==> src/rtl/json_pkg.sv <==
// Shared definitions for the JSON pair scanner: 4-bit FSM state codes,
// the ASCII tokens the grammar recognises, and the whitespace classifier.
package json_pkg;

  localparam logic [3:0] S_IDLE      = 4'd0;
  localparam logic [3:0] S_OPEN      = 4'd1;
  localparam logic [3:0] S_KEY0      = 4'd2;
  localparam logic [3:0] S_KEY       = 4'd3;
  localparam logic [3:0] S_COLON     = 4'd4;
  localparam logic [3:0] S_VAL_START = 4'd5;
  localparam logic [3:0] S_VAL       = 4'd6;
  localparam logic [3:0] S_AFTER_VAL = 4'd7;
  localparam logic [3:0] S_NEXT_KEY  = 4'd8;
  localparam logic [3:0] S_ERR       = 4'd9;

  localparam logic [7:0] LBRACE = 8'h7B;
  localparam logic [7:0] RBRACE = 8'h7D;
  localparam logic [7:0] QUOTE  = 8'h22;
  localparam logic [7:0] COLON  = 8'h3A;
  localparam logic [7:0] COMMA  = 8'h2C;

  localparam logic [7:0] WS_SP  = 8'h20;
  localparam logic [7:0] WS_TAB = 8'h09;
  localparam logic [7:0] WS_LF  = 8'h0A;
  localparam logic [7:0] WS_CR  = 8'h0D;

  function automatic logic is_ws(input logic [7:0] c);
    return c inside {WS_SP, WS_TAB, WS_LF, WS_CR};
  endfunction

endpackage

==> src/rtl/json_pair_scanner_if.sv <==
// Character stream in, scan results out. The source drives the master side,
// the scanner sits on the slave side.
interface json_pair_scanner_if #(
  parameter int CNT_W     = 8,
  parameter int MAX_DEPTH = 4,
  localparam int DEPTH_W  = $clog2(MAX_DEPTH + 1)
);
  logic               in_valid;
  logic [7:0]         in_char;
  logic [CNT_W-1:0]   cur_num;
  logic [CNT_W-1:0]   max_num;
  logic [CNT_W-1:0]   obj_cnt;
  logic [DEPTH_W-1:0] depth;
  logic [3:0]         state;
  logic               error;

  modport master (
    output in_valid, in_char,
    input  cur_num, max_num, obj_cnt, depth, state, error
  );

  modport slave (
    input  in_valid, in_char,
    output cur_num, max_num, obj_cnt, depth, state, error
  );
endinterface

==> src/rtl/sat_counter.sv <==
// Up-counter that sticks at all-ones instead of wrapping; clear wins over inc.
module sat_counter #(
  parameter int W = 8
) (
  input  logic         clk,
  input  logic         rst_n,
  input  logic         clear,
  input  logic         inc,
  output logic [W-1:0] count
);

  // NOTE: registers are written with <= so every flop samples the pre-edge
  // value of its neighbours, which is what the hardware actually does.
  always_ff @(posedge clk or negedge rst_n) begin
    if (!rst_n)
      count <= '0;
    else if (clear)
      count <= '0;
    else if (inc && count != '1)
      count <= count + W'(1);
  end

endmodule

==> src/rtl/json_pair_scanner.sv <==
// Streaming recogniser for a restricted JSON object grammar; counts key/value
// pairs per top-level object. Define JSON_NEST_EN to allow nested object values.
module json_pair_scanner
  import json_pkg::*;
#(
  parameter int CNT_W     = 8,
  parameter int MAX_DEPTH = 4,
  localparam int DEPTH_W  = $clog2(MAX_DEPTH + 1)
) (
  input  logic               clk,
  input  logic               reset,
  json_pair_scanner_if.slave bus
);

  logic [3:0]         state_q, state_nx;
  logic [DEPTH_W-1:0] depth_q, depth_nx;
  logic [CNT_W-1:0]   cur_num, obj_cnt, max_q;
  logic               err_q;
  logic               cur_inc, cur_clr, obj_inc, max_upd, do_close;
  logic               skip;
  logic [7:0]         c;

  assign c = bus.in_char;
  // Whitespace is only meaningful while inside a key or value string.
  assign skip = is_ws(c) && !(state_q inside {S_KEY0, S_KEY, S_VAL});

  // NOTE: every signal assigned here gets a default first, so no path leaves
  // one unassigned and no latch is inferred.
  always_comb begin
    state_nx = state_q;
    depth_nx = depth_q;
    cur_inc  = 1'b0;
    cur_clr  = 1'b0;
    obj_inc  = 1'b0;
    max_upd  = 1'b0;
    do_close = 1'b0;

    if (bus.in_valid && !skip) begin
      case (state_q)
        S_IDLE, S_ERR: begin
          if (c == LBRACE) begin
            state_nx = S_OPEN;
            depth_nx = DEPTH_W'(1);
            cur_clr  = 1'b1;
          end
        end
        S_OPEN: begin
          if (c == QUOTE)       state_nx = S_KEY0;
          else if (c == RBRACE) do_close = 1'b1;
          else                  state_nx = S_ERR;
        end
        S_KEY0:      state_nx = (c == QUOTE) ? S_ERR : S_KEY;
        S_KEY:       if (c == QUOTE) state_nx = S_COLON;
        S_COLON:     state_nx = (c == COLON) ? S_VAL_START : S_ERR;
        S_VAL_START: begin
          if (c == QUOTE)
            state_nx = S_VAL;
`ifdef JSON_NEST_EN
          else if (c == LBRACE && depth_q != DEPTH_W'(MAX_DEPTH)) begin
            state_nx = S_OPEN;
            depth_nx = depth_q + DEPTH_W'(1);
          end
`endif
          else
            state_nx = S_ERR;
        end
        S_VAL: begin
          if (c == QUOTE) begin
            state_nx = S_AFTER_VAL;
            cur_inc  = 1'b1;
          end
        end
        S_AFTER_VAL: begin
          if (c == COMMA)       state_nx = S_NEXT_KEY;
          else if (c == RBRACE) do_close = 1'b1;
          else                  state_nx = S_ERR;
        end
        S_NEXT_KEY:  state_nx = (c == QUOTE) ? S_KEY0 : S_ERR;
        default:     state_nx = S_ERR;
      endcase
    end

    // Closing the outermost object retires it; an inner close is one pair
    // of the enclosing object.
    if (do_close) begin
      depth_nx = depth_q - DEPTH_W'(1);
      if (depth_q == DEPTH_W'(1)) begin
        state_nx = S_IDLE;
        obj_inc  = 1'b1;
        max_upd  = 1'b1;
      end else begin
        state_nx = S_AFTER_VAL;
        cur_inc  = 1'b1;
      end
    end

    if (state_nx == S_ERR && state_q != S_ERR) begin
      cur_clr  = 1'b1;
      depth_nx = '0;
    end
  end

  always_ff @(posedge clk or negedge reset) begin
    if (!reset) begin
      state_q <= S_IDLE;
      depth_q <= '0;
      err_q   <= 1'b0;
      max_q   <= '0;
    end else begin
      state_q <= state_nx;
      depth_q <= depth_nx;
      err_q   <= (state_nx == S_ERR);
      // cur_num is already final here: a close never increments it too.
      if (max_upd && cur_num > max_q)
        max_q <= cur_num;
    end
  end

  sat_counter #(.W(CNT_W)) u_cur_cnt (
    .clk   (clk),
    .rst_n (reset),
    .clear (cur_clr),
    .inc   (cur_inc),
    .count (cur_num)
  );

  sat_counter #(.W(CNT_W)) u_obj_cnt (
    .clk   (clk),
    .rst_n (reset),
    .clear (1'b0),
    .inc   (obj_inc),
    .count (obj_cnt)
  );

  assign bus.cur_num = cur_num;
  assign bus.obj_cnt = obj_cnt;
  assign bus.max_num = max_q;
  assign bus.depth   = depth_q;
  assign bus.state   = state_q;
  assign bus.error   = err_q;

endmodule

==> src/flat_wrapper.sv <==
// flat-port wrapper written by rule: the top's interface ports become plain ports
module json_pair_scanner_flat import json_pkg::*;
#(
  parameter int CNT_W     = 8,
  parameter int MAX_DEPTH = 4,
  localparam int DEPTH_W  = $clog2(MAX_DEPTH + 1)
)
  (clk, reset, bus_in_valid, bus_in_char, bus_cur_num, bus_max_num, bus_obj_cnt, bus_depth, bus_state, bus_error);
  json_pair_scanner_if #(.CNT_W(CNT_W), .MAX_DEPTH(MAX_DEPTH)) bus_i ();
  input  logic clk;
  input  logic reset;
  input wire logic [$bits(bus_i.in_valid)-1:0] bus_in_valid;
  input wire logic [$bits(bus_i.in_char)-1:0] bus_in_char;
  output wire logic [$bits(bus_i.cur_num)-1:0] bus_cur_num;
  output wire logic [$bits(bus_i.max_num)-1:0] bus_max_num;
  output wire logic [$bits(bus_i.obj_cnt)-1:0] bus_obj_cnt;
  output wire logic [$bits(bus_i.depth)-1:0] bus_depth;
  output wire logic [$bits(bus_i.state)-1:0] bus_state;
  output wire logic [$bits(bus_i.error)-1:0] bus_error;
  assign bus_i.in_valid = bus_in_valid;
  assign bus_i.in_char = bus_in_char;
  assign bus_cur_num = bus_i.cur_num;
  assign bus_max_num = bus_i.max_num;
  assign bus_obj_cnt = bus_i.obj_cnt;
  assign bus_depth = bus_i.depth;
  assign bus_state = bus_i.state;
  assign bus_error = bus_i.error;
  json_pair_scanner #(.CNT_W(CNT_W), .MAX_DEPTH(MAX_DEPTH)) u_core (.clk(clk), .reset(reset), .bus(bus_i));
endmodule
==> config.mk <==
export PLATFORM = ihp-sg13g2
export DESIGN_NAME = json_pair_scanner_flat
export DESIGN_NICKNAME = d
export VERILOG_FILES = /design/src/rtl/json_pkg.sv /design/src/rtl/json_pair_scanner_if.sv /design/src/rtl/sat_counter.sv /design/src/rtl/json_pair_scanner.sv /design/src/flat_wrapper.sv
export SDC_FILE = /design/constraint.sdc
export NUM_CORES = 1
export LEC_CHECK = 0
export ABC_AREA = 1
export BUFFER_PORTS_ARGS = -buffer_cell sg13g2_buf_2
export CAP_MARGIN = 20
export CORE_UTILIZATION = 62
export DETAILED_ROUTE_END_ITERATION = 12
export PLACE_DENSITY = 0.88
export SYNTH_ARGS = -nofsm -noshare
export SYNTH_HDL_FRONTEND = slang
export SYNTH_HIERARCHICAL = 1
export SYNTH_SLANG_ARGS = --single-unit
==> constraint.sdc <==
create_clock -name clk -period 4.4 [get_ports clk]
set_input_delay 0.22 -clock clk [delete_from_list [all_inputs] [get_ports clk]]
set_output_delay 0.22 -clock clk [all_outputs]
set_load 0.01 [all_outputs]
== After elaboration in Yosys (flattened, before gate mapping) ==
Index checks and enable logic that the tools add are counted.
Operators by class
  add/sub/neg operators: 3
  $lt $le $gt $ge: 1
  equal/unequal tests: 23
  muxes and demuxes: 37
  reduce and logical (&&, ||, !) cells: 17
Operators with widths (count)
  $mux 4: 12
  $pmux 4 s9: 1
  $eq 8x6->1 const B: 4
  $eq 8x4->1 const B: 3
  $mux 3: 6
  $add 8x1->8 const B: 2
  $eq 4x3->1 const B: 4
  $eq 8x7->1 const B: 2
  $mux 8: 2
  $ne 8x8->1 const B: 2
  $mux 1: 15
  $eq 4x4->1 const B: 3
  $reduce_bool 3->1: 4
  $eq 4x2->1 const B: 2
  $gt 8x8->1: 1
  $logic_and 1x1->1: 6
  $eq 4x1->1 const B: 1
  $logic_not 4->1: 1
  $ne 4x4->1 const B: 1
  $reduce_bool 4->1: 1
  $eq 3x1->1 const B: 1
  $reduce_and 3->1: 1
  $sub 3x1->3 const B: 1
  $logic_not 1->1: 2
  other kinds (3): 3
Storage, ports and cells
  flip-flop bits (word level): 32
  input port bits: 11
  output and inout port bits: 32
  logic and storage cells: 87

== Logic depth before layout (Yosys ltp) ==
Gate-level depths: netlist of run 1.
  depth after elaboration: 12
  mapped depth: 20
  gate-level depth less buffers: 20

== By module ==
The synthesis of run 1 kept the hierarchy.
By module, submodules not included
  json_pair_scanner: times used 1, cells an instance 218, area each 2404.0 µm², seq. area each 783.8 µm²
  sat_counter: times used 2, cells an instance 59, area each 812.9 µm², seq. area each 391.9 µm²

== Worst setup path before layout of run 1 ==
No wires, ideal clock.
  kind: register to register
  from: register u_core.state_q[3], in the netlist u_core/bus.state[3]
  to: register u_core.u_cur_cnt.count[5]
  library setup time: 0.118 ns
  arrival: 1.516 ns
  required time: 4.282 ns
  setup slack: 2.766 ns
  stages on the path, launching flop included: 19
  path buffers: 1
  clock period less this slack: 1.634 ns
  path through: dfrbpq_1 inv_8 nand2_2 nor2_2 nand2_2 a21oi_2 inv_2 nor2_2 nand2_2 nand2_2 nand2_2 nor2_1 nand3_1 o21ai_1 inv_1 buf_2 nand2_2 nand2_1 nand2_1
On the way
  word-level cells in the longest chain between the ends: 12
  elaborated cells between the ends (all ways): 40
  classes of those cells: 11 x eq/ne; 19 x mux; 10 x reduce/logical
Ends and longest elaborated chain
  start: declaration: RTL line json_pair_scanner.sv:15  | logic [3:0] state_q, state_nx;
  start signal: assignment: RTL line json_pair_scanner.sv:110  | state_q <= state_nx;
  $eq 4x2->1 / $eq 4x3->1 (equally long branches): RTL line json_pair_scanner.sv:25, json_pair_scanner.sv:39
  $reduce_bool 3->1: RTL line json_pair_scanner.sv:25  | assign skip = is_ws(c) && !(state_q inside {S_KEY0, S_KEY, S_VAL});
  $logic_not 1->1: RTL line json_pair_scanner.sv:25
  $logic_and 1x1->1: RTL line json_pair_scanner.sv:25
  $logic_not 1->1: RTL line json_pair_scanner.sv:38  | if (bus.in_valid && !skip) begin
  $logic_and 1x1->1: RTL line json_pair_scanner.sv:38
  $mux 4 / $mux 1 (equally long branches): RTL line json_pair_scanner.sv:38
  $mux 4: RTL line json_pair_scanner.sv:85  | if (do_close) begin
  $eq 4x4->1: RTL line json_pair_scanner.sv:97  | if (state_nx == S_ERR && state_q != S_ERR) begin
  $logic_and 1x1->1: RTL line json_pair_scanner.sv:97
  $mux 1 (*): RTL line json_pair_scanner.sv:97
  via u_core.cur_clr: RTL line json_pair_scanner.sv:19  | logic cur_inc, cur_clr, obj_inc, max_upd, do_close;
  $mux 8 / $reduce_bool 2->1 (equally long branches)
  end signal: assignment: RTL line sat_counter.sv:20  | count <= count + W'(1);
  end: declaration: RTL line sat_counter.sv:9  | output logic [W-1:0] count
Mark *: on every way through the listed nets, which the timed path passes. The rest lies on a longest branch.
A chain may end at the register's enable or synchronous reset.

== Final worst setup path of run 1 ==
  from: register u_core.state_q[3], in the netlist u_core/bus.state[3]
  to: register u_core.u_cur_cnt.count[1]
The elaborated chain is that of the path after synthesis.

==> results of run 1 <==
## report_power, final
group	internal (mW)	total [mW]	switching, mW
Sequential	0.422	0.450	0.0275
Combinational	0.0599	0.159	0.0992
Clock	0.0746	0.141	0.0667
## synth_stat cells
cell / n
nand2_1: 91
inv_1: 53
nor2_1: 35
dfrbpq_1: 32
nand3_1: 32
o21ai_1: 17
nor3_1: 13
a21oi_1: 12
nand2_2: 11
nand4_1: 8
nor2_2: 5
a21oi_2: 3
a22oi_1: 3
nor2b_1: 3
buf_2: 2
inv_2: 2
nand2b_1: 2
nor3_2: 2
xnor2_1: 2
a221oi_1: 1
buf_8: 1
inv_4: 1
inv_8: 1
nor4_1: 1
or2_2: 1
tielo: 1
xor2_1: 1
## critical path: stages, from the launching register on
cell,delay (ps)
dfrbpq_1,260
inv_8,50
nand2_2,60
nor2_2,120
nand2_2,100
a21oi_2,120
inv_2,60
nor2_2,110
nand2_2,100
nand2_2,70
nand2_2,50
nor2_1,70
nand3_1,130
o21ai_1,150
inv_1,170
buf_1,150
nand2_2,70
nand2_1,60
nand2_1,40
## cell type report
type	count	area share (%)
clock buffer	9	2.86
inverter	57	7.26
multi-input combinational	243	45.5
sequential	32	34.3
tie	5	0.794
timing repair buffer	48	9.29
## worst paths after layout
check                                      startpoint                   endpoint  slack, ps  cells after the start
max in group asynchronous                       reset  u_core/u_obj_cnt/count[6]       3690                      3
worst min register to register  u_core/bus.max_num[7]      u_core/bus.max_num[7]        320                      2
worst min-delay path                            reset  u_core/u_cur_cnt/count[5]        240                      1
worst max-delay path              u_core/bus.state[3]  u_core/u_cur_cnt/count[1]       2350                     18
worst max register to register    u_core/bus.state[3]  u_core/u_cur_cnt/count[1]       2350                     18
min in group clk                         bus_in_valid        u_core/bus.state[3]        310                      4
## cell families after synthesis
group           count (synthesis)  synth area share [%]
other cells                     1                 0.180
xor+xnor                        3                  1.08
buf+inv                        60                  9.28
compound gates                 36                  8.78
flops                          32                  38.9
simple gates                  204                  41.8
## routing by layer
metal   share of wire (%)  up-vias  track usage [%]
Metal3                 43       51             11.2
Metal2                 53      965             19.9
Metal5                  0        -                0
Metal4                4.3        0            0.560
Metal1                  -     1202                -
## stage by stage
stage / area [µm²] / hold slack, ps
after CTS: 4570 / 235
after floorplan: 4060 / 309
after detailed placement: 4440 / 307
final: 4570 / 244
after global placement: 4440 / 302
after global routing: 4570 / 227
## state kept, by name, indices dropped and copies added, names as in the netlist
| signal | flops |
|---|---|
| u_core/bus.max_num | 8 |
| u_core/u_cur_cnt/count | 8 |
| u_core/u_obj_cnt/count | 8 |
| u_core/bus.state | 4 |
| u_core/bus.depth | 3 |
| u_core/bus.error | 1 |
==> impl_metrics.py, run 1 <==
metrics = {
    "outcome": {
        "status": "finished clean",
    },
    "place": {
        "gp_congestion": 0.475,
        "pre_cts_ws_ps": 2380,
        "portBuffers": 42,
        "dp.cells": 385,
        "dp_hpwl_um": 5610,
    },
    "worst_setup_path": {
        "critPathCaptureType": "flop",
        "path_max_fanout": 6,
        "crit_path_start_kind": "flop",
        "path_class": "reg2reg",
        "crit_arrival_ps": 2150,
        "cp.required_ps": 4500,
    },
    "die": {
        "dieArea_mm2": 0.0134,
        "dieWidth_um": 116,
        "coreArea_mm2": 0.00606,
        "die_h_um": 116,
        "tapCellCount": 0,
        "ioPinCount": 43,
        "rows": 20,
        "initial_utilization_pct": 66.5,
    },
    "yosys": {
        "synth_area_mm2": 0.00403,
        "netlist.area_leader.share_pct": 38.9,
        "yosysWarnings": 6,
        "postSynthCellCount": 336,
        "ys_ff_latch": 32,
        "ys_types": 27,
        "ys_top_cells_by_area": "dfrbpq_1, nand2_1, nand3_1",
        "synth.avg_cell_area_um2": 12.0,
        "ys_seq_area_share_pct": 38.9,
        "yosysTopAreaCell": "dfrbpq_1",
    },
    "sta": {
        "drv_slew": 0,
        "setup_violations": 0,
        "grt_setup_unrepaired": "no",
        "period_share_pct": 46.5,
        "period_minus_slack_ps": 2050,
        "worst_slack_ps": 2350,
        "max_freq_ghz": 0.489,
        "max-slew-margin-rel_pct": 86.1,
        "clock_skew_ps": 7.59,
        "final-hold-violation-count": 0,
        "drv_fanout": 0,
        "tightest_slew_ps": 349,
        "tns_ps": 0,
    },
    "layout": {
        "synthToLayoutAreaGrowth_pct": 13.5,
        "layout-drive-gt1-share_pct": 19.5,
        "layout_common_cells": "nand2_1, inv_1, buf_2",
        "fin_cells": 394,
        "fin_util_pct": 75.4,
        "num_antenna_cells": 0,
        "fin_nets": 407,
        "ff_latch_area_mm2": 0.00157,
        "multiInputGateArea_mm2": 0.00208,
        "layout_commonest_cell": "nand2_1",
        "nFillCells": 280,
    },
    "clock_network": {
        "root_buffer": "buf_4",
        "postCtsHoldBufs": 0,
        "cts_buffers": 9,
        "ctsResizeCount": 0,
        "clock_latency_ps": 220,
        "cts_buffer_depth": 2,
        "clkSinkCount": 32,
        "cts_tree": "done",
        "cts_setup_buffers": 0,
        "clk_pin_slew_ps": 40,
        "htreeDepth": 3,
    },
    "worst_hold_path": {
        "hp-class": "in2async",
    },
    "global_route": {
        "grt_max_degree": 12,
        "grt_overflow": 0,
        "grt_pass1_vias": 2154,
        "grt_first_pass_wirelength_um": 11900,
        "grtUsageTotal_pct": 7.61,
        "antenna_found_initial": 0,
    },
    "power": {
        "total_power_uw": 750,
        "power_density_mw_per_mm2": 164,
        "leakage_nw": 117,
        "irDropWorstVdd_mv": 1.20,
    },
    "detailed_routing": {
        "avgRoutedWirePerCell_um": 18.1,
        "drtPass1Iterations": 4,
        "dr.first_iter.drc_count": 115,
        "via_per_inst": 5.63,
        "drc": 0,
        "metal2Wirelength_um": 3770,
        "wl_metal4_um": 308,
        "vias": 2218,
        "route.metal3.wl_um": 3060,
        "wl_um": 7130,
        "ant_nets": 0,
    },
    "job": {
        "drv_cap": 0,
    },
}
(Power assumes the default switching activity.)
==> inputs of run 2 (changes only) <==
- ABC_AREA: 1 -> 0
- CORE_UTILIZATION: 62 -> 58
- PLACE_DENSITY: 0.88 -> 0.82
- clock period: 4.4 -> 1.9 ns (I/O delays scaled with it)
==> impl_metrics.py, run 2 <==
metrics = {
    "worst_setup_path": {
        "cp_slowest_cell": "dfrbpq_1",
        "r2r-start": "u_core/bus.state[3]",
        "critical_path.max_stage_delay_ps": 250,
        "crit_top_cell": "o21ai_1",
        "crit_arrival_ps": 1870,
        "startpoint": "u_core/bus.state[3]",
        "critical_path_buf_inv_count": 1,
        "cp_top_family": "simple AND/OR/NAND/NOR gates",
        "path_class": "reg2reg",
        "crit_path_start_kind": "flop",
        "path_max_fanout": 8,
        "path_cells": "buf_2 > nand3b_1 > and2_1 > o21ai_1 > a221oi_1 > o21ai_1 > nand4_1 > nor3_2 > or2_2 > nor2_1 > mux2_1",
        "critPathCaptureType": "flop",
        "cp.required_ps": 2000,
    },
    "layout": {
        "layout_commonest_cell": "buf_2",
        "fin_cells": 402,
        "layout-drive-gt1-share_pct": 17.4,
        "nFillCells": 356,
        "multiInputGateArea_mm2": 0.00246,
        "ff_latch_area_mm2": 0.00157,
        "num_antenna_cells": 0,
        "layout_common_cells": "buf_2, buf_1, nor2_1",
        "fin_nets": 415,
        "synthToLayoutAreaGrowth_pct": 18.7,
        "fin_area_mm2": 0.00505,
    },
    "place": {
        "dp_hpwl_um": 6990,
        "pre_cts_ws_ps": 31.8,
        "dpl-instance-area_mm2": 0.00489,
        "dp.cells": 390,
        "portBuffers": 42,
        "gp_congestion": 0.479,
    },
    "die": {
        "rows": 22,
        "dieWidth_um": 121,
        "coreArea_mm2": 0.00707,
        "initial_utilization_pct": 60.2,
        "tapCellCount": 0,
        "die_h_um": 121,
        "ioPinCount": 43,
        "dieArea_mm2": 0.0146,
    },
    "detailed_routing": {
        "drtPass1Iterations": 4,
        "drc": 0,
        "ant_nets": 0,
        "wl_um": 8720,
        "avgRoutedWirePerCell_um": 21.7,
        "vias": 2583,
        "via_per_inst": 6.43,
        "dr.first_iter.drc_count": 253,
    },
    "yosys": {
        "ys_top_cells_by_area": "dfrbpq_1, o21ai_1, nor2_1",
        "postSynthCellCount": 310,
        "ys_types": 35,
        "synth_flop_cell": "dfrbpq_1",
        "synth_area_mm2": 0.00425,
        "synthTopCellsByCount": "nor2_1, dfrbpq_1, o21ai_1, inv_1, nand2_1",
        "ys_ff_latch": 32,
        "synth.most_common_cell": "nor2_1",
        "synth.avg_cell_area_um2": 13.7,
        "netlist.area_leader.share_pct": 36.8,
        "yosysTopAreaCell": "dfrbpq_1",
        "ys_seq_area_share_pct": 36.8,
        "yosysWarnings": 6,
    },
    "sta": {
        "max-slew-margin-rel_pct": 88.6,
        "tns_ps": 0,
        "period_minus_slack_ps": 1760,
        "period_share_pct": 92.8,
        "worst_slack_ps": 136,
        "tightest_slew_ps": 287,
        "clock_skew_ps": 2.87,
        "final-hold-violation-count": 0,
        "setup_violations": 0,
        "drv_fanout": 0,
        "drv_slew": 0,
        "max_freq_ghz": 0.567,
    },
    "power": {
        "power_density_mw_per_mm2": 358,
        "irDropWorstVdd_mv": 9.41,
        "leakage_nw": 150,
    },
    "clock_network": {
        "cts_buffer_depth": 2,
        "htreeDepth": 3,
        "clock_latency_ps": 220,
        "clkSinkCount": 32,
        "root_buffer": "buf_4",
        "postCtsHoldBufs": 0,
        "cts_buffers": 9,
        "clk_pin_slew_ps": 40,
        "cts_tree": "done",
    },
    "global_route": {
        "grt_max_degree": 9,
        "antenna_found_initial": 0,
        "grt_first_pass_wirelength_um": 14000,
        "grt_pass1_vias": 2390,
        "grtUsageTotal_pct": 8.54,
        "grt_overflow": 0,
    },
    "worst_hold_path": {
        "hp-class": "in2async",
    },
    "outcome": {
        "status": "finished clean",
    },
    "job": {
        "drv_cap": 0,
    },
}
==> run 2: worst reg2reg max path: stages, from the launching register on <==
cell	delay (ps)
dfrbpq_1	250
buf_2	130
nand3b_1	130
and2_1	110
o21ai_1	130
a221oi_1	120
o21ai_1	150
nand4_1	170
nor3_2	130
or2_2	160
nor2_1	50
mux2_1	110
==> run 2: timing repair <==
action | 4_1_cts | 5_1_grt
setup endpoints to repair | 0 | 8
resized for setup | 0 | 2
setup buffers | 0 | 3
==> run 2: power breakdown <==
part	internal (mW)	switching, mW
clock network	0.173	0.148
logic	0.194	0.283
registers	0.978	0.0316
total	1.34	0.462
==> run 2: layout make-up <==
class / count / share of cell area, %
multi-input combinational: 245 / 48.8
sequential: 32 / 31.0
timing repair buffer: 85 / 14.0
clock buffer: 9 / 2.59
inverter: 23 / 2.48
tie: 8 / 1.15
==> run 2: logic make-up after synthesis <==
| group | count (synthesis) | share of synthesized area [%] |
|---|---|---|
| AOI/OAI and AO/OA | 76 | 19.0 |
| DFF | 32 | 36.8 |
| xor gates and xnor gates | 3 | 1.02 |
| other | 1 | 0.171 |
| muxes | 6 | 2.56 |
| and+or+nand+nor | 160 | 35.3 |
| buffers and inverters | 32 | 5.12 |
==> run 2: metrics by stage <==
| step | total power, mW | hold WS, ps | util, % |
|---|---|---|---|
| floorplan | 1.31 | 192 | - |
| detailed placement | 1.47 | 302 | 69.2 |
| global route | 1.89 | 57.5 | 71.5 |
| CTS | 1.79 | 69.0 | 71.0 |
| global placement | 1.47 | 301 | 69.2 |
| finish | 1.81 | 76.0 | 71.5 |
==> run 2: per-layer routing <==
layer	wire, µm	track usage [%]	vias to the layer above
Metal1	-	-	1326
Metal4	635	0.295	0
Metal2	4610	23.5	1126
Metal3	3480	11.8	131
Metal5	0	0	-
==> run 2: path summary, 6_finish.rpt <==
check	end	slack, ps	cells past startpoint
worst min-delay path	u_core/bus.depth[0]	80	1
min in group clk	u_core/bus.state[0]	230	4
worst min register to register	u_core/u_obj_cnt/count[2]	330	2
worst max-delay path	u_core/u_cur_cnt/count[4]	140	11
worst max register to register	u_core/u_cur_cnt/count[4]	140	11
max in group asynchronous	u_core/u_obj_cnt/count[7]	1330	3
